--- config.mk ---
export PLATFORM = ihp-sg13g2
export DESIGN_NAME = dot_product_accumulator
export DESIGN_NICKNAME = d
export VERILOG_FILES = /design/src/rtl/dot_product_accumulator_pkg.sv /design/src/rtl/dot_product_accumulator_sat_add.sv /design/src/rtl/dot_product_accumulator.sv
export SDC_FILE = /design/constraint.sdc
export NUM_CORES = 1
export LEC_CHECK = 0
export BUFFER_PORTS_ARGS = -buffer_cell sg13g2_buf_2
export CAP_MARGIN = 20
export CORE_ASPECT_RATIO = 0.5
export CORE_MARGIN = 35
export CORE_UTILIZATION = 60
export CTS_CLUSTER_DIAMETER = 150
export DETAILED_ROUTE_END_ITERATION = 8
export HOLD_SLACK_MARGIN = 0.08
export PLACE_DENSITY = 0.81
export SYNTH_ARGS = -nofsm -noshare
export SYNTH_HDL_FRONTEND = slang
export SYNTH_SLANG_ARGS = --single-unit
--- constraint.sdc ---
create_clock -name clk -period 2.86 [get_ports clk]
set_clock_uncertainty 0.2 [all_clocks]
set_input_delay 0.286 -clock clk [delete_from_list [all_inputs] [get_ports clk]]
set_output_delay 0.286 -clock clk [all_outputs]
set_load 0.01 [all_outputs]
--- src/rtl/dot_product_accumulator_pkg.sv ---
// Shared types and constants for the dot-product accumulator and its saturating adder.
package dot_product_accumulator_pkg;

    typedef enum logic [1:0] {
        StIdle  = 2'd0,
        StAccum = 2'd1,
        StDone  = 2'd2
    } state_e;

    localparam int unsigned DefWidth    = 16;
    localparam int unsigned DefVecLen   = 8;
    localparam int unsigned DefAccWidth = 40;

    // Results are 128 bits wide; callers truncate to their accumulator width.
    function automatic logic [127:0] acc_max(input int unsigned w);
        return (128'd1 << (w - 1)) - 128'd1;
    endfunction

    function automatic logic [127:0] acc_min(input int unsigned w);
        return ~acc_max(w);
    endfunction

endpackage

--- src/rtl/dot_product_accumulator_sat_add.sv ---
// Combinational signed adder that clamps to the representable range on overflow.
module sat_add_signed
    import dot_product_accumulator_pkg::*;
#(
    parameter int unsigned ACC_WIDTH = DefAccWidth
) (
    input  logic [ACC_WIDTH-1:0] a_i,
    input  logic [ACC_WIDTH-1:0] b_i,
    output logic [ACC_WIDTH-1:0] sum_o,
    output logic                 ovf_o
);

    localparam logic [ACC_WIDTH-1:0] AccMax = ACC_WIDTH'(acc_max(ACC_WIDTH));
    localparam logic [ACC_WIDTH-1:0] AccMin = ACC_WIDTH'(acc_min(ACC_WIDTH));

    logic [ACC_WIDTH-1:0] sum_raw;

    always_comb begin
        sum_raw = a_i + b_i;
        // Overflow only when both operands share a sign that the sum does not.
        ovf_o   = (a_i[ACC_WIDTH-1] == b_i[ACC_WIDTH-1]) &&
                  (sum_raw[ACC_WIDTH-1] != a_i[ACC_WIDTH-1]);
        sum_o   = sum_raw;
        if (ovf_o) begin
            sum_o = a_i[ACC_WIDTH-1] ? AccMin : AccMax;
        end
    end

endmodule

--- src/rtl/dot_product_accumulator.sv ---
// Accumulates VEC_LEN signed products behind an input register stage and presents the
// saturated dot product under a valid/ready handshake.
module dot_product_accumulator
    import dot_product_accumulator_pkg::*;
#(
    parameter int unsigned WIDTH     = DefWidth,
    parameter int unsigned VEC_LEN   = DefVecLen,
    parameter int unsigned ACC_WIDTH = DefAccWidth
) (
    input  logic                 clk,
    input  logic                 rst,
    input  logic                 clear,
    input  logic [2*WIDTH-1:0]   prod_in,
    input  logic                 prod_valid,
    output logic                 prod_ready,
    output logic [ACC_WIDTH-1:0] acc_out,
    output logic                 acc_valid,
    input  logic                 acc_ready,
    output logic                 acc_ovf
);

    localparam int unsigned     CntW    = $clog2(VEC_LEN + 1);
    localparam logic [CntW-1:0] LastCnt = CntW'(VEC_LEN - 1);
    localparam logic [CntW-1:0] FullCnt = CntW'(VEC_LEN);

    state_e state_q, state_d;

    logic [CntW-1:0]      count_q, count_d;
    logic                 pipe_valid_q, pipe_valid_d;
    logic                 pipe_last_q, pipe_last_d;
    logic [2*WIDTH-1:0]   pipe_prod_q, pipe_prod_d;
    logic [ACC_WIDTH-1:0] acc_q, acc_d;
    logic                 ovf_q, ovf_d;

    logic                 accept;
    logic                 res_accept;
    logic [ACC_WIDTH-1:0] prod_ext;
    logic [ACC_WIDTH-1:0] sum;
    logic                 sum_ovf;

    assign accept     = prod_valid & prod_ready;
    assign res_accept = acc_valid & acc_ready;
    assign prod_ext   = ACC_WIDTH'($signed(pipe_prod_q));

    sat_add_signed #(
        .ACC_WIDTH(ACC_WIDTH)
    ) u_sat_add (
        .a_i  (acc_q),
        .b_i  (prod_ext),
        .sum_o(sum),
        .ovf_o(sum_ovf)
    );

    // FSM: state register
    always_ff @(posedge clk) begin
        if (rst) begin
            state_q <= StIdle;
        end else begin
            state_q <= state_d;
        end
    end

    // FSM: next state
    always_comb begin
        state_d = state_q;
        if (clear) begin
            state_d = StIdle;
        end else begin
            unique case (state_q)
                StIdle:  if (accept) state_d = StAccum;
                StAccum: if (pipe_valid_q && pipe_last_q) state_d = StDone;
                StDone:  if (res_accept) state_d = StIdle;
                default: state_d = StIdle;
            endcase
        end
    end

    // FSM: outputs
    always_comb begin
        prod_ready = 1'b0;
        acc_valid  = 1'b0;
        unique case (state_q)
            StIdle, StAccum: prod_ready = !rst && !clear && (count_q < FullCnt);
            StDone:          acc_valid  = 1'b1;
            default:         ;
        endcase
    end

    // Datapath next state: input register stage followed by the accumulate stage.
    always_comb begin
        count_d      = count_q;
        pipe_valid_d = 1'b0;
        pipe_last_d  = pipe_last_q;
        pipe_prod_d  = pipe_prod_q;
        acc_d        = acc_q;
        ovf_d        = ovf_q;
        if (clear) begin
            count_d = '0;
            acc_d   = '0;
            ovf_d   = 1'b0;
        end else begin
            if (accept) begin
                pipe_valid_d = 1'b1;
                pipe_prod_d  = prod_in;
                pipe_last_d  = (count_q == LastCnt);
                count_d      = count_q + CntW'(1);
            end
            if (pipe_valid_q) begin
                acc_d = sum;
                ovf_d = ovf_q | sum_ovf;
            end
            if (res_accept) begin
                count_d = '0;
                acc_d   = '0;
                ovf_d   = 1'b0;
            end
        end
    end

    always_ff @(posedge clk) begin
        if (rst) begin
            count_q      <= '0;
            pipe_valid_q <= 1'b0;
            pipe_last_q  <= 1'b0;
            pipe_prod_q  <= '0;
            acc_q        <= '0;
            ovf_q        <= 1'b0;
        end else begin
            count_q      <= count_d;
            pipe_valid_q <= pipe_valid_d;
            pipe_last_q  <= pipe_last_d;
            pipe_prod_q  <= pipe_prod_d;
            acc_q        <= acc_d;
            ovf_q        <= ovf_d;
        end
    end

    assign acc_out = acc_q;
    assign acc_ovf = ovf_q;

endmodule

--- ihp-sg13g2_excerpts/config.mk ---
# Some lines of ihp-sg13g2/config.mk
# A value set with ?= is a default, which the design's own settings replace.
export DONT_USE_CELLS += \
sg13g2_lgcp_1 \
sg13g2_sighold \
sg13g2_slgcp_1 \
sg13g2_dfrbp_2
export IO_PLACER_V ?= Metal2
export IO_PLACER_H ?= Metal3
export MIN_ROUTING_LAYER    ?= Metal2
export MAX_ROUTING_LAYER    ?= Metal5
--- ihp-sg13g2_excerpts/tech.lef ---
# Some lines of ihp-sg13g2/lef/sg13g2_tech.lef
LAYER Metal1
  TYPE ROUTING ;
  DIRECTION HORIZONTAL ;
  PITCH 0.42 ;
  WIDTH 0.16 ;
END Metal1
LAYER Metal2
  TYPE ROUTING ;
  DIRECTION VERTICAL ;
  PITCH 0.48 ;
  WIDTH 0.20 ;
END Metal2
LAYER Metal3
  TYPE ROUTING ;
  DIRECTION HORIZONTAL ;
  PITCH 0.42 ;
  WIDTH 0.20 ;
END Metal3
LAYER Metal4
  TYPE ROUTING ;
  DIRECTION VERTICAL ;
  PITCH 0.48 ;
  WIDTH 0.20 ;
END Metal4
LAYER Metal5
  TYPE ROUTING ;
  DIRECTION HORIZONTAL ;
  PITCH 0.42 ;
  WIDTH 0.20 ;
END Metal5
# Some lines of ihp-sg13g2/lef/sg13g2_stdcell.lef
SITE CoreSite
  CLASS CORE ;
  SIZE 0.48 BY 3.78 ;
END CoreSite
--- ihp-sg13g2_excerpts/setRC.tcl ---
# Some lines of ihp-sg13g2/setRC.tcl
# Resistance in kohm and capacitance in pF, per um of wire. Final timing uses extracted values instead.
set_layer_rc -layer Metal2 -resistance 2.53519E-03 -capacitance 1.69121E-04
set_layer_rc -layer Metal3 -resistance 1.54329E-03 -capacitance 1.82832E-04
set_layer_rc -layer Metal4 -resistance 6.31424E-04 -capacitance 1.66454E-04
set_layer_rc -layer Metal5 -resistance 6.84051E-04 -capacitance 8.57431E-05
set_wire_rc -signal -resistance 2.07259E-03 -capacitance 1.73072E-04
set_wire_rc -clock -resistance 2.48603E-03 -capacitance 1.44812E-04
--- ihp-sg13g2_excerpts/cells.lib ---
/* Excerpt of the cell library that the flow read, with its values unchanged. Cells: for some kinds
   of gate, the type with the most instances after synthesis of run 1. It also covers part of the
   worst setup path after synthesis of run 1. Some of that path's arcs have their delay table, in
   full. Where several tables fit an arc's edges, the slowest sets its delay; tables that set no
   delay on this path are left out. Further tables are examples, with their first few index points
   only. Other cells, attributes and tables are omitted. */
/* ihp-sg13g2/lib/sg13g2_stdcell_typ_1p20V_25C.lib */
library (sg13g2_stdcell_typ_1p20V_25C) {
  delay_model : table_lookup;
  capacitive_load_unit (1,pf);
  leakage_power_unit : "1pW";
  time_unit : "1ns";
  voltage_unit : "1V";
  input_threshold_pct_fall : 50;
  input_threshold_pct_rise : 50;
  nom_temperature : 25;
  nom_voltage : 1.2;
  output_threshold_pct_fall : 50;
  output_threshold_pct_rise : 50;
  slew_lower_threshold_pct_fall : 20;
  slew_lower_threshold_pct_rise : 20;
  slew_upper_threshold_pct_fall : 80;
  slew_upper_threshold_pct_rise : 80;
  operating_conditions (sg13g2_stdcell_typ_1p20V_25C) {
    process : 1;
    temperature : 25;
    voltage : 1.2;
  }
  power_lut_template (POWER_7x7ds1) {
    variable_1 : input_transition_time;
    variable_2 : total_output_net_capacitance;
  }
  lu_table_template (TIMING_DELAY_7x7ds1) {
    variable_1 : input_net_transition;
    variable_2 : total_output_net_capacitance;
  }
  power_lut_template (passive_POWER_7x1ds1) {
    variable_1 : input_transition_time;
  }
  cell (sg13g2_a21oi_1) {
    area : 9.072;
    cell_leakage_power : 114.477;
    pin (Y) {
      direction : "output";
      function : "!((A1*A2)+B1)";
      internal_power () {
        related_pin : "B1";
        rise_power (POWER_7x7ds1) {
          index_1 ("0.0186, 0.0966, 0.174");
          index_2 ("0.001, 0.0234, 0.039");
          values ( \
            "0.00220478, 0.00264468, 0.0026041", \
            "0.00214634, 0.00240001, 0.00244723", \
            "0.00229774, 0.00232475, 0.00238325" \
          );
        }
      }
    }
    pin (A1) {
      direction : "input";
      capacitance : 0.00301392;
      rise_capacitance : 0.00298592;
      fall_capacitance : 0.00304192;
    }
    pin (A2) {
      direction : "input";
      capacitance : 0.00304949;
      rise_capacitance : 0.00309582;
      fall_capacitance : 0.00300316;
    }
    pin (B1) {
      direction : "input";
      capacitance : 0.00287829;
      rise_capacitance : 0.0029488;
      fall_capacitance : 0.00280779;
    }
  }
  cell (sg13g2_dfrbpq_1) {
    area : 48.9888;
    cell_leakage_power : 510.516;
    pin (Q) {
      direction : "output";
      function : "IQ";
      timing () {
        related_pin : "CLK";
        timing_sense : non_unate;
        timing_type : rising_edge;
        cell_rise (TIMING_DELAY_7x7ds1) {
          index_1 ("0.0186, 0.0966, 0.174, 0.3294, 0.6408, 1.263, 2.5074");
          index_2 ("0.001, 0.0234, 0.039, 0.0648, 0.108, 0.18, 0.3");
          values ( \
            "0.156312, 0.221556, 0.264872, 0.336742, 0.456284, 0.655461, 0.98727", \
            "0.193883, 0.259702, 0.303134, 0.374646, 0.494267, 0.693571, 1.02603", \
            "0.219552, 0.28525, 0.328671, 0.400172, 0.519756, 0.718981, 1.05283", \
            "0.258003, 0.323679, 0.367198, 0.438686, 0.558207, 0.75734, 1.0894", \
            "0.313349, 0.378983, 0.422406, 0.494019, 0.613563, 0.812697, 1.14462", \
            "0.389671, 0.455303, 0.498808, 0.570266, 0.689911, 0.889149, 1.22102", \
            "0.492522, 0.55849, 0.601935, 0.673454, 0.793027, 0.992345, 1.32417" \
          );
        }
      }
    }
    pin (CLK) {
      direction : "input";
      capacitance : 0.00276968;
      rise_capacitance : 0.00296935;
      fall_capacitance : 0.00253673;
      internal_power () {
        rise_power (passive_POWER_7x1ds1) {
          index_1 ("0.0186, 0.0966");
          values ( \
            "0.0110468, 0.0106605" \
          );
        }
      }
    }
    pin (D) {
      direction : "input";
      capacitance : 0.00141962;
      rise_capacitance : 0.00140953;
      fall_capacitance : 0.00142972;
    }
    pin (RESET_B) {
      direction : "input";
      capacitance : 0.00508666;
      rise_capacitance : 0.00509659;
      fall_capacitance : 0.00507838;
    }
    ff (IQ,IQN) {
      clear : "RESET_B'";
      clocked_on : "CLK";
      next_state : "D";
    }
  }
  cell (sg13g2_mux2_1) {
    area : 18.144;
    pin (X) {
      direction : "output";
      function : "(!S*A0)+(S*A1)";
      timing () {
        related_pin : "S";
        timing_sense : negative_unate;
        timing_type : combinational;
        when : "(A0 * !A1)";
        cell_rise (TIMING_DELAY_7x7ds1) {
          index_1 ("0.0186, 0.0966, 0.174, 0.3294, 0.6408, 1.263, 2.5074");
          index_2 ("0.001, 0.0234, 0.039, 0.0648, 0.108, 0.18, 0.3");
          values ( \
            "0.115562, 0.184804, 0.228487, 0.300162, 0.420002, 0.619189, 0.950864", \
            "0.148863, 0.218209, 0.261906, 0.333675, 0.453421, 0.652689, 0.984593", \
            "0.169573, 0.238893, 0.282511, 0.354227, 0.473924, 0.673092, 1.00505", \
            "0.198968, 0.268352, 0.312032, 0.383808, 0.503451, 0.702602, 1.03451", \
            "0.239616, 0.309238, 0.352924, 0.424786, 0.544443, 0.743686, 1.07545", \
            "0.291374, 0.361519, 0.405289, 0.477068, 0.596893, 0.796155, 1.12786", \
            "0.354329, 0.426147, 0.46997, 0.541779, 0.661602, 0.861093, 1.19323" \
          );
        }
      }
    }
    pin (A0) {
      direction : "input";
      capacitance : 0.00278055;
      rise_capacitance : 0.00282301;
      fall_capacitance : 0.00273808;
    }
    pin (A1) {
      direction : "input";
      capacitance : 0.00288461;
      rise_capacitance : 0.0029269;
      fall_capacitance : 0.00284232;
    }
    pin (S) {
      direction : "input";
      capacitance : 0.00505031;
      rise_capacitance : 0.00509659;
      fall_capacitance : 0.00500403;
    }
  }
  cell (sg13g2_nand2_1) {
    area : 7.2576;
    cell_leakage_power : 81.2456;
    pin (Y) {
      direction : "output";
      function : "!(A*B)";
    }
    pin (A) {
      direction : "input";
      capacitance : 0.00288593;
      rise_capacitance : 0.00292764;
      fall_capacitance : 0.00284422;
    }
    pin (B) {
      direction : "input";
      capacitance : 0.00297812;
      rise_capacitance : 0.00309603;
      fall_capacitance : 0.0028602;
    }
  }
  cell (sg13g2_o21ai_1) {
    area : 9.072;
    cell_leakage_power : 126.64;
    pin (Y) {
      direction : "output";
      function : "!((A1+A2)*B1)";
    }
    pin (A1) {
      direction : "input";
      capacitance : 0.00337155;
      rise_capacitance : 0.00346418;
      fall_capacitance : 0.00327892;
    }
    pin (A2) {
      direction : "input";
      capacitance : 0.0033406;
      rise_capacitance : 0.00352754;
      fall_capacitance : 0.00315366;
    }
    pin (B1) {
      direction : "input";
      capacitance : 0.00320963;
      rise_capacitance : 0.00329962;
      fall_capacitance : 0.00311964;
    }
  }
  cell (sg13g2_or3_2) {
    area : 14.5152;
    pin (X) {
      direction : "output";
      function : "(A+B+C)";
      timing () {
        related_pin : "A";
        timing_sense : positive_unate;
        timing_type : combinational;
        cell_rise (TIMING_DELAY_7x7ds1) {
          index_1 ("0.0186, 0.0966, 0.174, 0.3294, 0.6408, 1.263, 2.5074");
          index_2 ("0.001, 0.0468, 0.078, 0.1296, 0.216, 0.36, 0.6");
          values ( \
            "0.0744687, 0.148126, 0.192053, 0.264075, 0.383832, 0.583166, 0.915112", \
            "0.118245, 0.192609, 0.236409, 0.308307, 0.428282, 0.627683, 0.959606", \
            "0.149609, 0.226001, 0.269674, 0.341497, 0.461394, 0.660597, 0.992525", \
            "0.195964, 0.276977, 0.320558, 0.392084, 0.511818, 0.711159, 1.04289", \
            "0.263648, 0.353001, 0.396111, 0.467371, 0.586536, 0.785033, 1.11677", \
            "0.356012, 0.461645, 0.505707, 0.576274, 0.695085, 0.892673, 1.22339", \
            "0.478458, 0.607826, 0.656534, 0.728059, 0.846943, 1.04372, 1.37326" \
          );
        }
      }
    }
    pin (A) {
      direction : "input";
      capacitance : 0.00258569;
      rise_capacitance : 0.00259398;
      fall_capacitance : 0.00257739;
    }
    pin (B) {
      direction : "input";
      capacitance : 0.00252154;
      rise_capacitance : 0.00255633;
      fall_capacitance : 0.00248675;
    }
    pin (C) {
      direction : "input";
      capacitance : 0.00239671;
      rise_capacitance : 0.002495;
      fall_capacitance : 0.00229842;
    }
  }
}
# Word level (Yosys, flattened, before mapping)
# Index checks and enable logic that the tools add are counted.
[totals]
output_inout_bits = 43
input_bits = 37
elab_cells = 43
ff_bits = 81
[classes]
order_cmp = 1
addsub = 2
n_eq_ne = 8
bitwise_logic = 4
n_reduce_logical = 12
n_mux = 9
[ops]
columns = ["op", "count"]
rows = [
  ["2-to-1 mux 40 bit", 2],
  ["adder 40 bit", 1],
  ["2-to-1 mux 2 bit", 3],
  ["inequality test 2 bit (second input constant)", 3],
  ["case mux 2 bit (3 select lines)", 1],
  ["adder 4 x 1 -> 4 bit (second input constant)", 1],
  ["== test 4 x 3 -> 1 bit (second input constant)", 1],
  ["logical AND 1 bit", 4],
  ["less-than comparator 4 bit (second input constant)", 1],
  ["OR reduction 2 bit", 2],
  ["2-to-1 mux 1 bit", 3],
  ["AND reduction 3 bit", 1],
  ["OR reduction 3 bit", 1],
  ["bitwise AND 1 bit", 2],
  ["== test 2 x 1 -> 1 bit (second input constant)", 1],
  ["== test 2 bit (second input constant)", 1],
  ["logical NOT 1 bit", 2],
  ["logical NOT 2 bit", 1],
  ["AND reduction 2 bit", 1],
  ["== test 1 bit", 1],
  ["inequality test 1 bit", 1],
  ["NOT 1 bit", 1],
  ["OR 1 bit", 1],
]

# Logic depth before layout (Yosys ltp)
# Gate-level depths: netlist of run 1.
[logic_depth]
word_depth = 7
mapped_depth = 15
ltp_nobuf = 11

# Cells and area by module
# Synthesis of run 1 repeated with hierarchy kept, for this count alone.
[unflattened]
hier_cells = 759
area_unflattened_um2 = 10898.9
[modules_own_cells]
columns = ["module", "seq_area_each_um2", "n_inst", "cells_per_inst", "area_per_inst_um2"]
rows = [
  ["dot_product_accumulator", 3968.1, 1, 323, 6424.8],
  ["sat_add_signed", 0.0, 1, 436, 4474.1],
]

# Least setup slack after synthesis of run 1
# Ideal clock, no wire load.
[synth_path]
path_kind = "register -> register"
from = "reg acc_q[14] (netlist: acc_out[14])"
to = "reg acc_q[32] (netlist: acc_out[32])"
setup_ns = 0.121
required_time_ns = 2.539
path_stages_with_launch = 14
n_path_buf = 2
period_less_slack_ns = 2.155
slack_ns = 0.705
arrival_time_ns = 1.834
path_cell_list = "dfrbpq_1 buf_8 xor2_1 nand4_1 or3_1 nor4_1 a22oi_1 a221oi_1 or3_2 o21ai_1 buf_4 mux2_1 mux2_1 a21oi_2"
[synth_via]
elab_chain_cells = 4
[synth_rtl]
columns = ["element", "line_no", "source"]
rows = [
  ["from (decl)", "dot_product_accumulator.sv:32", "logic [ACC_WIDTH-1:0] acc_q, acc_d;"],
  ["from (signal assigned)", "dot_product_accumulator.sv:126", "acc_q <= '0;"],
  ["from (signal assigned)", "dot_product_accumulator.sv:133", "acc_q <= acc_d;"],
  ["adder 40 bit (*)", "dot_product_accumulator_sat_add.sv:19", "sum_raw = a_i + b_i;"],
  ["inequality test 1 bit", "dot_product_accumulator_sat_add.sv:22", "(sum_raw[ACC_WIDTH-1] != a_i[ACC_WIDTH-1]);"],
  ["logical AND 1 bit", "dot_product_accumulator_sat_add.sv:21", "ovf_o = (a_i[ACC_WIDTH-1] == b_i[ACC_WIDTH-1]) &&"],
  ["2-to-1 mux 40 bit (*)", "dot_product_accumulator_sat_add.sv:24", "if (ovf_o) begin"],
]
# Every way passes the cells marked *; elsewhere a longest branch is shown, timed or not.
# A chain may end at the register's enable or synchronous reset.

# Worst setup path in the final report of run 1
[layout_path]
from = "reg acc_q[14] (netlist: acc_out[14])"
to = "reg acc_q[8] (netlist: acc_out[8])"
[layout_via]
elab_chain_cells = 4
[layout_rtl]
columns = ["element", "line_no"]
rows = [
  ["adder 40 bit", "dot_product_accumulator_sat_add.sv:19"],
  ["inequality test 1 bit", "dot_product_accumulator_sat_add.sv:22"],
  ["logical AND 1 bit", "dot_product_accumulator_sat_add.sv:21"],
  ["2-to-1 mux 40 bit", "dot_product_accumulator_sat_add.sv:24"],
]
# No other way between the ends.

# Use of the excerpt's cells after synthesis of run 1
[synth_cell_usage]
columns = ["cell_type", "count", "area_um2"]
rows = [
  ["nand2_1", 115, 834.6],
  ["a21oi_1", 114, 1034.2],
  ["dfrbpq_1", 81, 3968.1],
  ["o21ai_1", 73, 662.3],
  ["mux2_1", 13, 235.9],
  ["or3_2", 1, 14.5],
  ["types not in the excerpt (30)", 431, 4508.1],
  ["all cells", 828, 11257.7],
]

# Worst setup path after synthesis of run 1, arc by arc
# Ideal clock, no wire load.
[synth_launch]
path_kind = "register -> register"
launch_clock_arrival_ns = 0.0000
[synth_arcs]
columns = ["cell_type", "pins", "edges", "in_slew_ns", "fanout", "load_pF", "cell_delay_ns", "out_arrival_ns"]
rows = [
  ["dfrbpq_1", "CLK->Q", "rise->rise", 0.0000, 2, 0.0187, 0.1988, 0.1988],
  ["buf_8", "A->X", "rise->rise", 0.0851, 6, 0.0206, 0.0959, 0.2947],
  ["xor2_1", "B->X", "rise->rise", 0.0269, 2, 0.0088, 0.1230, 0.4177],
  ["nand4_1", "C->Y", "rise->fall", 0.1033, 3, 0.0084, 0.1665, 0.5842],
  ["or3_1", "B->X", "fall->fall", 0.1318, 3, 0.0136, 0.2083, 0.7925],
  ["nor4_1", "D->Y", "fall->rise", 0.0665, 1, 0.0032, 0.1125, 0.9050],
  ["a22oi_1", "B1->Y", "rise->fall", 0.1275, 5, 0.0142, 0.1369, 1.0419],
  ["a221oi_1", "A1->Y", "fall->rise", 0.1136, 1, 0.0026, 0.1539, 1.1958],
  ["or3_2", "A->X", "rise->rise", 0.1029, 3, 0.0117, 0.1382, 1.3341],
  ["o21ai_1", "A2->Y", "rise->fall", 0.0413, 1, 0.0036, 0.0572, 1.3913],
  ["buf_4", "A->X", "fall->fall", 0.0456, 6, 0.0257, 0.0926, 1.4839],
  ["mux2_1", "S->X", "fall->rise", 0.0351, 1, 0.0051, 0.1353, 1.6192],
  ["mux2_1", "S->X", "rise->fall", 0.0411, 1, 0.0059, 0.1626, 1.7818],
  ["a21oi_2", "A1->Y", "fall->rise", 0.0440, 1, 0.0014, 0.0520, 1.8337],
]
[synth_capture]
arrival_time_ns = 1.8337
required_time_ns = 2.5386
slack_ns = 0.7048

==> reports/metrics.yaml, run 1 <==
crit_cells: 12
syn_area_um2: 11300
grt_antenna_before_repair: 0
r2r-end: "acc_out[8]$_SDFFE_PP0P_"
pre_cts_slack_ns: 0.274
syn_to_final_growth_pct: 19.7
grt_max_degree: 17
clk_latency_ns: 0.30
hold_depth: 1
holdPathEnd: "state_q[0]$_SDFFE_PP0P_"
wl_per_cell_um: 26.1
syn-mean-instance-area_um2: 13.6
worst_pin_slew_ns: 0.405
drive_gt1_share_pct: 10.9
violations: "max-fanout violations"
grt_pass1_vias: 6252
yosysWarningCount: 1
ir_drop_uv: 6610
fp.dieH_um: 167
port_buffers: 79
setup-tns-final_ns: 0
max_stage_delay_ns: 0.28
seq_area_frac_synth_pct: 35.2
gp_congestion: 0.492
clock.fmax_ghz: 0.370
cap_viol_max_count: 0
die_w_um: 264
cts_tree: "done"
drtPass1Iterations: 6
nNetsFinal: 1058
status: "finished, violations left"
finalHoldViolCount: 0
grt_overflow: 0
antennaDiodeCount: 0
htreeDepth: 4
ys_types: 36
cts_setup_buffers: 0
rows: 24
cp_data_arrival_time_ns: 2.66
metal3_wirelength_mm: 11.4
drv_fanout: 1
finalMaxSlewViolations: 0
synth_seq_cells: 81
criticalPathCategory: "flop to flop"
regToRegSetupSlack_ns: 0.15
setup_viol: 0
drtIter0Drc: 461
dp_hpwl_mm: 20.5
grt_usage_pct: 7.96
tap_cells: 0
route.metal4.wl_mm: 1.40
min_from: "state_q[1]$_SDFFE_PP0P_"
syn_inst: 828
initial_core_util_pct: 64.2
cts_buffers: 17
period_needed_ns: 2.71
vias: 6384
wirelength_mm: 27.0
p_leak_nw: 340
powerDensity_nw_per_um2: 222
timing.hold.ws_ns: 0.0874
path_buf_inv: 2
crit_slowest_cell: "nor4_2"
cts_sinks: 81
fin_crit_sh_pct: 94.6
cp.required_ns: 2.82
crit_top_cell: "nor4_2"
slew_headroom_pct: 83.8
io_pins: 80
clockBufferDepth: 2
grt_pass1_wl_mm: 42.0
worstRegToRegCells: 12
remaining_drc_errors: 0
final_cell_mix: "115 x nand2_1, 114 x a21oi_1, 82 x buf_2"
cp_cell_sequence: "xor2_1, nand4_1, or3_1, nor4_2, a221oi_1, nand3_1, a21oi_2, nor4_2, buf_2, buf_1, o21ai_1, a21oi_1"
r2r_start: "acc_out[14]$_SDFFE_PP0P_"
crit_path_start_kind: "flop"
end_kind: "flop"
grt_setup_unrepaired: "false"
clkTransAtPathRegs_ns: 0.03
post_cts_resize_count: 0
ant_nets: 0
layout_commonest_cell: "nand2_1"
setup_slack_ns: 0.154
hp-class: "flop to flop"
core_um2: 17500
via_per_inst: 6.17
cpLargestDelayFamily: "simple AND/OR/NAND/NOR gates"
crit_path_max_fanout: 8
wl_metal2_mm: 14.1
dieArea_um2: 44000
fin_util_pct: 76.8
clock-root-buffer: "buf_8"
-- logic make-up after synthesis --
family	after synthesis	share of synthesized area, %
XOR/XNOR	52	6.70
multiplexers	13	2.10
other	1	0.0645
AND/OR/NAND/NOR	330	25.1
buffers and inverters	113	9.96
AO/OA/AOI/OAI	238	20.8
flip-flops	81	35.2
-- through the flow --
step | instances | total power [mW] | instance area (um2)
after floorplan | 908 | 1.68 | 11800
after global placement | 966 | 1.71 | 12100
after global routing | 1034 | 3.07 | 13500
after CTS | 1034 | 3.00 | 13500
final | 1034 | 3.00 | 13500
after detailed placement | 966 | 1.72 | 12100
-- timing repair --
item | CTS | global route
setup endpoints to repair | 0 | 0
endpoints found under the hold margin | 35 | 0
hold buffers | 36 | 0
-- report_power, final --
group / switching (mW) / internal [mW]
registers: 0.0190 / 1.56
clock network: 0.406 / 0.852
logic: 0.0864 / 0.0757
-- worst register-to-register path: cells and delay by family (launching register included) --
family	cells	stage delay, ns
and+or+nand+nor	5	1.05
AOI/OAI and AO/OA	4	0.53
buffers and inverters	2	0.37
DFF	1	0.25
xor gates and xnor gates	1	0.18
-- cell usage after synthesis --
library cell    n  area share (%)
and3_1          3            0.34
and4_1          1            0.13
tiehi           1           0.064
a21o_1         19             2.1
nand3_1        32             2.6
nand2b_1       27             2.2
nor2_2          3            0.29
nand2b_2        1            0.13
buf_4          11             1.4
nor4_2          3            0.58
and2_1         17             1.4
nand3b_1        6            0.68
a221oi_1       11             1.4
xnor2_1        27             3.5
nor2b_1         6            0.48
inv_1          29             1.4
nor3_1         28             2.3
or4_1           2            0.26
a21oi_1       114             9.2
mux2_1         13             2.1
nor4_1          5            0.48
buf_1          50             3.2
nand4_1         9            0.87
a22oi_1        17             1.6
buf_8          16             3.4
nand2_1       115             7.4
or2_1          17             1.4
dfrbpq_1       81              35
xor2_1         25             3.2
nor2_1         51             3.3
o21ai_1        73             5.9
a21oi_2         4            0.52
or3_1           2            0.23
or3_2           1            0.13
or2_2           1           0.097
buf_2           7            0.56
-- state kept, by name, summed over array words and instances, names as in the netlist --
| register | flops |
|---|---|
| acc_ovf | 1 |
| count_q | 4 |
| state_q | 2 |
| pipe_prod_q | 32 |
| acc_out | 40 |
| pipe_last_q | 1 |
| pipe_valid_q | 1 |
-- metal layers --
metal	GRT usage, %	up-vias	part of all wire (%)
Metal1	-	3194	-
Metal2	19.9	2891	52
Metal3	12.5	291	42
Metal4	0.191	8	5.2
Metal5	0	-	0.13
-- worst max-delay path by stage --
stage	slack, ns	startpoint	endpoint
floorplan	0.70	acc_out[14]$_SDFFE_PP0P_	acc_out[32]$_SDFFE_PP0P_
global placement	0.39	pipe_prod_q[4]$_SDFFE_PP0P_	acc_out[13]$_SDFFE_PP0P_
detailed placement	0.27	pipe_prod_q[12]$_SDFFE_PP0P_	acc_out[32]$_SDFFE_PP0P_
CTS	0.26	acc_out[5]$_SDFFE_PP0P_	acc_out[16]$_SDFFE_PP0P_
global route	0.06	acc_out[5]$_SDFFE_PP0P_	acc_out[11]$_SDFFE_PP0P_
finish	0.15	acc_out[14]$_SDFFE_PP0P_	acc_out[8]$_SDFFE_PP0P_
-- area by class of cell --
| cell class | instances | area, um2 |
|---|---|---|
| Clock buffer | 17 | 749 |
| Fill cell | 778 | 4070 |
| Clock inverter | 15 | 81.6 |
| Inverter | 29 | 158 |
| Tie cell | 81 | 588 |
| Sequential cell | 81 | 3970 |
| Multi-Input combinational cell | 633 | 6160 |
| Timing Repair Buffer | 178 | 1770 |
No activity file was read; power rests on OpenSTA's default activity.
==> run 2, diff against run 1 <==
--- a/config.mk
+++ b/config.mk
@@ -9,11 +9,12 @@
 export CAP_MARGIN = 20
 export CORE_ASPECT_RATIO = 0.5
 export CORE_MARGIN = 35
-export CORE_UTILIZATION = 60
+export CORE_UTILIZATION = 54
 export CTS_CLUSTER_DIAMETER = 150
 export DETAILED_ROUTE_END_ITERATION = 8
 export HOLD_SLACK_MARGIN = 0.08
-export PLACE_DENSITY = 0.81
+export PLACE_DENSITY = 0.76
+export SLEW_MARGIN = 0
 export SYNTH_ARGS = -nofsm -noshare
 export SYNTH_HDL_FRONTEND = slang
 export SYNTH_SLANG_ARGS = --single-unit
==> constraint.sdc (replaced) <==
create_clock -name clk -period 2.4 [get_ports clk]
set_clock_uncertainty 0.2 [all_clocks]
set_input_delay 0.24 -clock clk [delete_from_list [all_inputs] [get_ports clk]]
set_output_delay 0.24 -clock clk [all_outputs]
set_load 0.01 [all_outputs]
==> reports/metrics.yaml, run 2 (synthesis gave the netlist of run 1 again) <==
dp_cells: 998  # +3.3%
holdPathEnd: "pipe_prod_q[3]$_SDFFE_PP0P_"
end_kind: "flop"
syn_to_final_growth_pct: 24.0
final_cell_mix: "114 x nand2_1, 112 x a21oi_1, 99 x buf_2"
grt_antenna_before_repair: 0  # unchanged
dieArea_um2: 47200  # +7.2%
placedInstanceArea_um2: 12300  # +2.2%
clkTransAtPathRegs_ns: 0.03  # about the same
min_from: "prod_valid"
largest_register_ffs: 40  # unchanged
crit_path_start_kind: "flop"
rows: 26  # +8.3%
powerDensity_nw_per_um2: 256  # +15%
drv_fanout: 1  # unchanged
ant_nets: 0  # unchanged
grt_pass1_vias: 6195  # -0.91%
r2r-end: "acc_out[34]$_SDFFE_PP0P_"
port_buffers: 79  # unchanged
io_pins: 80  # unchanged
worst_pin_slew_ns: 0.292  # -0.113 ns
antennaDiodeCount: 0  # unchanged
wirelength_mm: 26.5  # -1.6%
vias: 6376  # -0.13%
cts_tree: "done"
htreeDepth: 4  # unchanged
n_fill_cell: 990  # +27%
grt_overflow: 0  # unchanged
pre_cts_slack_ns: -0.0669  # -0.341 ns
setup_slack_ns: 0.0751  # -0.0791 ns
cap_viol_max_count: 0  # unchanged
grt_usage_pct: 7.14  # -0.82 points
nNetsFinal: 1108  # +4.7%
drtIter0Drc: 297  # -36%
timing.hold.ws_ns: 0.0778  # -0.00960 ns
p_leak_nw: 466  # +37%
gp_congestion: 0.496  # +0.89%
hold_depth: 4  # +3
criticalPathCategory: "flop to flop"
finalMaxSlewViolations: 0  # unchanged
multi_input_area_um2: 6200  # +0.68%
fin_crit_sh_pct: 96.9  # +2.3 points
cp_data_arrival_time_ns: 2.30  # -0.36 ns
cp.required_ns: 2.37  # -0.45 ns
cts_sinks: 81  # unchanged
final_area_um2: 14000  # +3.6%
grt_max_degree: 17  # unchanged
tap_cells: 0  # unchanged
clock.fmax_ghz: 0.430  # +16%
finalHoldViolCount: 0  # unchanged
initial_core_util_pct: 56.2  # -8.0 points
layout_commonest_cell: "nand2_1"
wl_per_cell_um: 24.5  # -6.1%
via_per_inst: 5.88  # -4.7%
clockBufferDepth: 2  # unchanged
violations: "max-fanout violations"
grt_pass1_wl_mm: 40.0  # -4.8%
ir_drop_uv: 9080  # +37%
fin_util_pct: 69.6  # -7.2 points
clk_latency_ns: 0.30  # about the same
worstRegToRegCells: 15  # +3
core_um2: 20000  # +14%
p_total_mw: 3.58  # +19%
die_w_um: 274  # +4.0%
drtPass1Iterations: 5  # -1
startpoint: "acc_out[1]$_SDFFE_PP0P_"
remaining_drc_errors: 0  # unchanged
slew_headroom_pct: 88.4  # +4.5 points
cts_buffers: 17  # unchanged
dp_hpwl_mm: 20.5  # +0.28%
status: "finished, violations left"
regArea_um2: 3970  # +0.14%
hp-class: "primary input to flop"
drive_gt1_share_pct: 13.2  # +2.3 points
crit_path_max_fanout: 6  # -2
instances_no_fill: 1084  # +4.8%
setup-tns-final_ns: 0  # unchanged
clock-root-buffer: "buf_8"
setup_viol: 0  # unchanged
r2r_start: "acc_out[1]$_SDFFE_PP0P_"
fp.dieH_um: 172  # +3.1%
period_needed_ns: 2.32  # -0.381 ns
regToRegSetupSlack_ns: 0.08  # -0.08 ns
## run 2: changes by cell type in the layout (fill, tap and decap cells not counted), sizes merged
cell	change
buf	+50
## run 2: worst max-delay path by stage
stage	end	slack, ns
after floorplan	acc_out[32]$_SDFFE_PP0P_	0.24
after global placement	acc_out[32]$_SDFFE_PP0P_	0.006
after detailed placement	acc_out[36]$_SDFFE_PP0P_	-0.07
after CTS	acc_out[36]$_SDFFE_PP0P_	-0.02
after global routing	acc_out[37]$_SDFFE_PP0P_	-0.07
final	acc_out[34]$_SDFFE_PP0P_	0.08
## run 2: cell type report
class                           count  share of cell area (%)
Sequential cell                    81                    28.5
Tie cell                           81                    4.21
Inverter                           29                    1.13
Timing Repair Buffer              228                    15.8
Multi-Input combinational cell    633                    44.4
Clock inverter                     15                   0.585
Clock buffer                       17                    5.37
## run 2: critical path, stage by stage (launching register included)
cell,delay (ns)
dfrbpq_1,0.21
a22oi_1,0.10
o21ai_1,0.11
buf_2,0.12
a21oi_2,0.06
o21ai_1,0.20
buf_1,0.13
a22oi_1,0.07
buf_2,0.13
a221oi_1,0.16
or3_2,0.13
o21ai_1,0.06
buf_2,0.13
mux2_1,0.16
mux2_1,0.18
nor2_2,0.05
## run 2: timing repair
action / in CTS / in global routing
setup buffers: 2 / 17
pin swaps: 1 / 21
hold buffers: 36 / 0
endpoints found under the hold margin: 34 / 0
gates cloned: 0 / 0
gates resized for setup: 1 / 18
endpoints found under the setup margin: 13 / 41
## run 2: where the power goes
part,switching (mW),internal (mW),total (mW)
combinational,0.107,0.0931,0.200
clock,0.486,1.02,1.50
sequential,0.0195,1.86,1.88
total,0.613,2.96,3.58
## run 2: layer usage
layer   wire length [um]  vias to the layer above  GRT usage [%]
Metal1                 -                     3292              -
Metal2             14300                     2901           18.1
Metal3             11400                      181           11.3
Metal4               824                        2        0.00925
Metal5                33                        -              0
==> run 3, diff against run 2 <==
--- a/config.mk
+++ b/config.mk
@@ -5,15 +5,17 @@
 export SDC_FILE = /design/constraint.sdc
 export NUM_CORES = 1
 export LEC_CHECK = 0
+export ABC_AREA = 1
 export BUFFER_PORTS_ARGS = -buffer_cell sg13g2_buf_2
 export CAP_MARGIN = 20
 export CORE_ASPECT_RATIO = 0.5
 export CORE_MARGIN = 35
-export CORE_UTILIZATION = 54
+export CORE_UTILIZATION = 53
 export CTS_CLUSTER_DIAMETER = 150
 export DETAILED_ROUTE_END_ITERATION = 8
 export HOLD_SLACK_MARGIN = 0.08
-export PLACE_DENSITY = 0.76
+export MAX_ROUTING_LAYER = Metal4
+export PLACE_DENSITY = 0.77
 export SLEW_MARGIN = 0
 export SYNTH_ARGS = -nofsm -noshare
 export SYNTH_HDL_FRONTEND = slang
==> reports/metrics.yaml, run 3 <==
drive_gt1_share_pct: 19.7  # +6.5 points
crit_path_max_fanout: 2  # -4
antennaDiodeCount: 0  # unchanged
cp.required_ns: 2.37  # about the same
initial_core_util_pct: 55.4  # -0.74 points
clock.fmax_ghz: 0.364  # -15%
cts_buffers: 17  # unchanged
syn_to_final_growth_pct: 47.8
cts_tree: "done"
ir_drop_uv: 8420  # -7.2%
yosysWarningCount: 1  # unchanged
core_um2: 17200  # -14%
placedInstanceArea_um2: 11100  # -9.9%
clock-root-buffer: "buf_8"
grt_pass1_vias: 6116  # -1.3%
drtIter0Drc: 535  # +80%
crit_top_cell: "buf_1"
drv_fanout: 1  # unchanged
power_frac_clock_pct: 40.1  # -1.9 points
wirelength_mm: 26.2  # -1.2%
violations: "max-fanout violations, negative setup slack"
wl_per_cell_um: 23.4  # -4.4%
yosysTopAreaCellShare_pct: 41.6  # +6.4 points
crit_slowest_cell: "dfrbpq_2"
layout_commonest_cell: "buf_1"
io_pins: 80  # unchanged
crit_path_start_kind: "flop"
metal3_wirelength_mm: 9.94  # -13%
startpoint: "acc_out[0]$_SDFFE_PP0P_"
slew_headroom_pct: 88.1  # -0.26 points
finalMaxSlewViolations: 0  # unchanged
p_sw_share_pct: 18.5  # +1.4 points
p_leak_nw: 323  # -31%
synthTopCellsByArea: "dfrbpq_1 42%, a21oi_1 10%, nand2_1 8.8%"
grt_usage_pct: 10.8  # +3.6 points
via_per_inst: 5.58  # -5.2%
yosysMostFrequentCell: "nand2_1"
synth_flop_cell: "dfrbpq_1"
fin_crit_sh_pct: 114  # +18 points
power.internal_mw: 3.05  # +2.8%
clockBufferDepth: 2  # unchanged
fp.dieH_um: 165  # -4.2%
p_total_mw: 3.74  # +4.5%
p_sw_mw: 0.691  # +13%
die_w_um: 260  # -5.3%
final_cell_mix: "165 x buf_1, 122 x inv_1, 87 x o21ai_1"
setup_viol: 41  # +41
finalHoldViolCount: 0  # unchanged
clkTransAtPathRegs_ns: 0.03  # about the same
htreeDepth: 4  # unchanged
synth_common_cells: "115 x nand2_1, 108 x a21oi_1, 107 x inv_1, 87 x o21ai_1, 81 x dfrbpq_1"
p_seq_share_pct: 51.0  # -1.4 points
setup_slack_ns: -0.346  # -0.421 ns
grt_antenna_before_repair: 0  # unchanged
criticalPathCategory: "flop to flop"
max_stage_delay_ns: 0.19  # -0.02 ns
seq_area_frac_synth_pct: 41.6  # +6.4 points
wl_metal2_mm: 14.3  # +0.36%
status: "finished, violations left"
synth_seq_cells: 81  # unchanged
worstRegToRegCells: 29  # +14
port_buffers: 79  # unchanged
grt_max_degree: 17  # unchanged
r2r_start: "acc_out[0]$_SDFFE_PP0P_"
worst_pin_slew_ns: 0.298  # +0.00642 ns
drtPass1Iterations: 5  # unchanged
gp_congestion: 0.608  # +22%
hp-class: "flop to flop"
final_area_um2: 14100  # +0.87%
grt_setup_unrepaired: "true"
vias: 6247  # -2.0%
remaining_drc_errors: 0  # unchanged
cts_sinks: 81  # unchanged
powerDensity_nw_per_um2: 265  # +3.6%
dieArea_um2: 42800  # -9.3%
cap_viol_max_count: 0  # unchanged
nNetsFinal: 1144  # +3.2%
ant_nets: 0  # unchanged
route.metal4.wl_mm: 1.95  # +140%
crit_path_end: "acc_out[2]$_SDFFE_PP0P_"
cp_data_arrival_time_ns: 2.72  # +0.42 ns
combPwrFrac_pct: 8.9  # +3.3 points
grt_pass1_wl_mm: 39.4  # -1.6%
grt_overflow: 0  # unchanged
largest_register_ffs: 40  # unchanged
tap_cells: 0  # unchanged
r2r-end: "acc_out[2]$_SDFFE_PP0P_"
syn_inst: 735  # -11%
rows: 24  # -7.7%
clk_latency_ns: 0.30  # about the same
syn-mean-instance-area_um2: 13.0  # -4.6%
dp_hpwl_mm: 16.0  # -22%
period_needed_ns: 2.75  # +0.421 ns
ys_types: 27  # -25%
regToRegSetupSlack_ns: -0.35  # -0.42 ns
synth_top_area_cell: "dfrbpq_1"
end_kind: "flop"
syn_area_um2: 9530  # -15%
[run 3: cell types whose count changed after synthesis, moves of 13 or more]
cell | previous run | this run
a21o_1 | 19 | 2
a22oi_1 | 17 | 0
and2_1 | 17 | 2
buf_1 | 50 | 21
inv_1 | 29 | 107
mux2_1 | 13 | 0
nand2_2 | 0 | 19
nand2b_1 | 27 | 11
nor2_1 | 51 | 77
nor3_1 | 28 | 7
o21ai_1 | 73 | 87
or2_1 | 17 | 2
[run 3: cell families (layout without fill, tap and decap cells)]
logic type	Yosys count	after routing	synth area share [%]
other cells	1	81	0.0761
simple gates	273	273	22.9
compound gates	200	200	19.3
flops	81	81	41.6
buf+inv	137	442	9.54
xor+xnor	43	43	6.55
[run 3: critical path, delay by kind of cell, from the launching register on]
kind	cells	cell delay, ns
buffers and inverters	24	1.73
DFF	1	0.19
xor gates and xnor gates	1	0.09
AOI/OAI and AO/OA	2	0.26
and+or+nand+nor	2	0.14
[run 3: area by class of cell]
| type | count | area, um2 |
|---|---|---|
| flip-flops and latches | 81 | 3970 |
| fillers | 628 | 3120 |
| clock buffers | 17 | 749 |
| multi-input cells | 516 | 4990 |
| repair buffers | 303 | 3120 |
| clock inverters | 15 | 81.6 |
| inverters | 107 | 582 |
| tie cells | 81 | 588 |
[run 3: how the worst min path moves through the flow]
| stage | to | depth (start not counted) | from | slack, ns |
|---|---|---|---|---|
| 4_1_cts | pipe_prod_q[31]$_SDFFE_PP0P_ | 3 | prod_valid | 0.08 |
| 3_3_place_gp | acc_ovf$_SDFFE_PP0P_ | 2 | acc_ovf$_SDFFE_PP0P_ | 0.08 |
| 3_5_place_dp | acc_ovf$_SDFFE_PP0P_ | 2 | acc_ovf$_SDFFE_PP0P_ | 0.09 |
| 2_1_floorplan | count_q[3]$_SDFFE_PP0P_ | 2 | count_q[3]$_SDFFE_PP0P_ | 0.07 |
| 6_report | acc_ovf$_SDFFE_PP0P_ | 2 | acc_ovf$_SDFFE_PP0P_ | 0.08 |
| 5_1_grt | acc_ovf$_SDFFE_PP0P_ | 2 | acc_ovf$_SDFFE_PP0P_ | 0.1 |
[run 3: repair_timing]
| item | in CTS | in global routing |
|---|---|---|
| gates resized for setup | 44 | 64 |
| hold buffers | 36 | 0 |
| pin swaps | 22 | 36 |
| endpoints found under the hold margin | 37 | 0 |
| setup buffers | 129 | 13 |
| setup endpoints to repair | 39 | 41 |
[run 3: per-layer routing]
metal	GRT usage, %	vias up	part of all wire, %
Metal2	21.0	2857	55
Metal4	0.521	0	7.4
Metal5	-	-	0
Metal1	-	3080	-
Metal3	10.7	310	38
[run 3: through the flow]
stage | hold slack, ns | TNS, ns | instances | worst slack [ns] | util (%)
after floorplan | 0.0744 | 0 | 815 | 0.0504 | -
after global placement | 0.0756 | 0 | 932 | 0.0123 | 64.6
after detailed placement | 0.0883 | -1.75 | 932 | -0.105 | 64.6
after CTS | 0.0806 | -0.575 | 1123 | -0.0375 | 79.8
after global routing | 0.0963 | -20.61 | 1120 | -0.557 | 81.9
final | 0.0848 | -12.52 | 1120 | -0.346 | 81.9
[run 3: power by group through the flow]
stage                     registers, mW  clock network, mW  logic (mW)
after floorplan                    1.92                  0       0.154
after global placement             1.92                  0       0.223
after detailed placement           1.92                  0       0.229
after CTS                          1.91               1.50       0.298
after global routing               1.91               1.56       0.364
final                              1.91               1.50       0.333
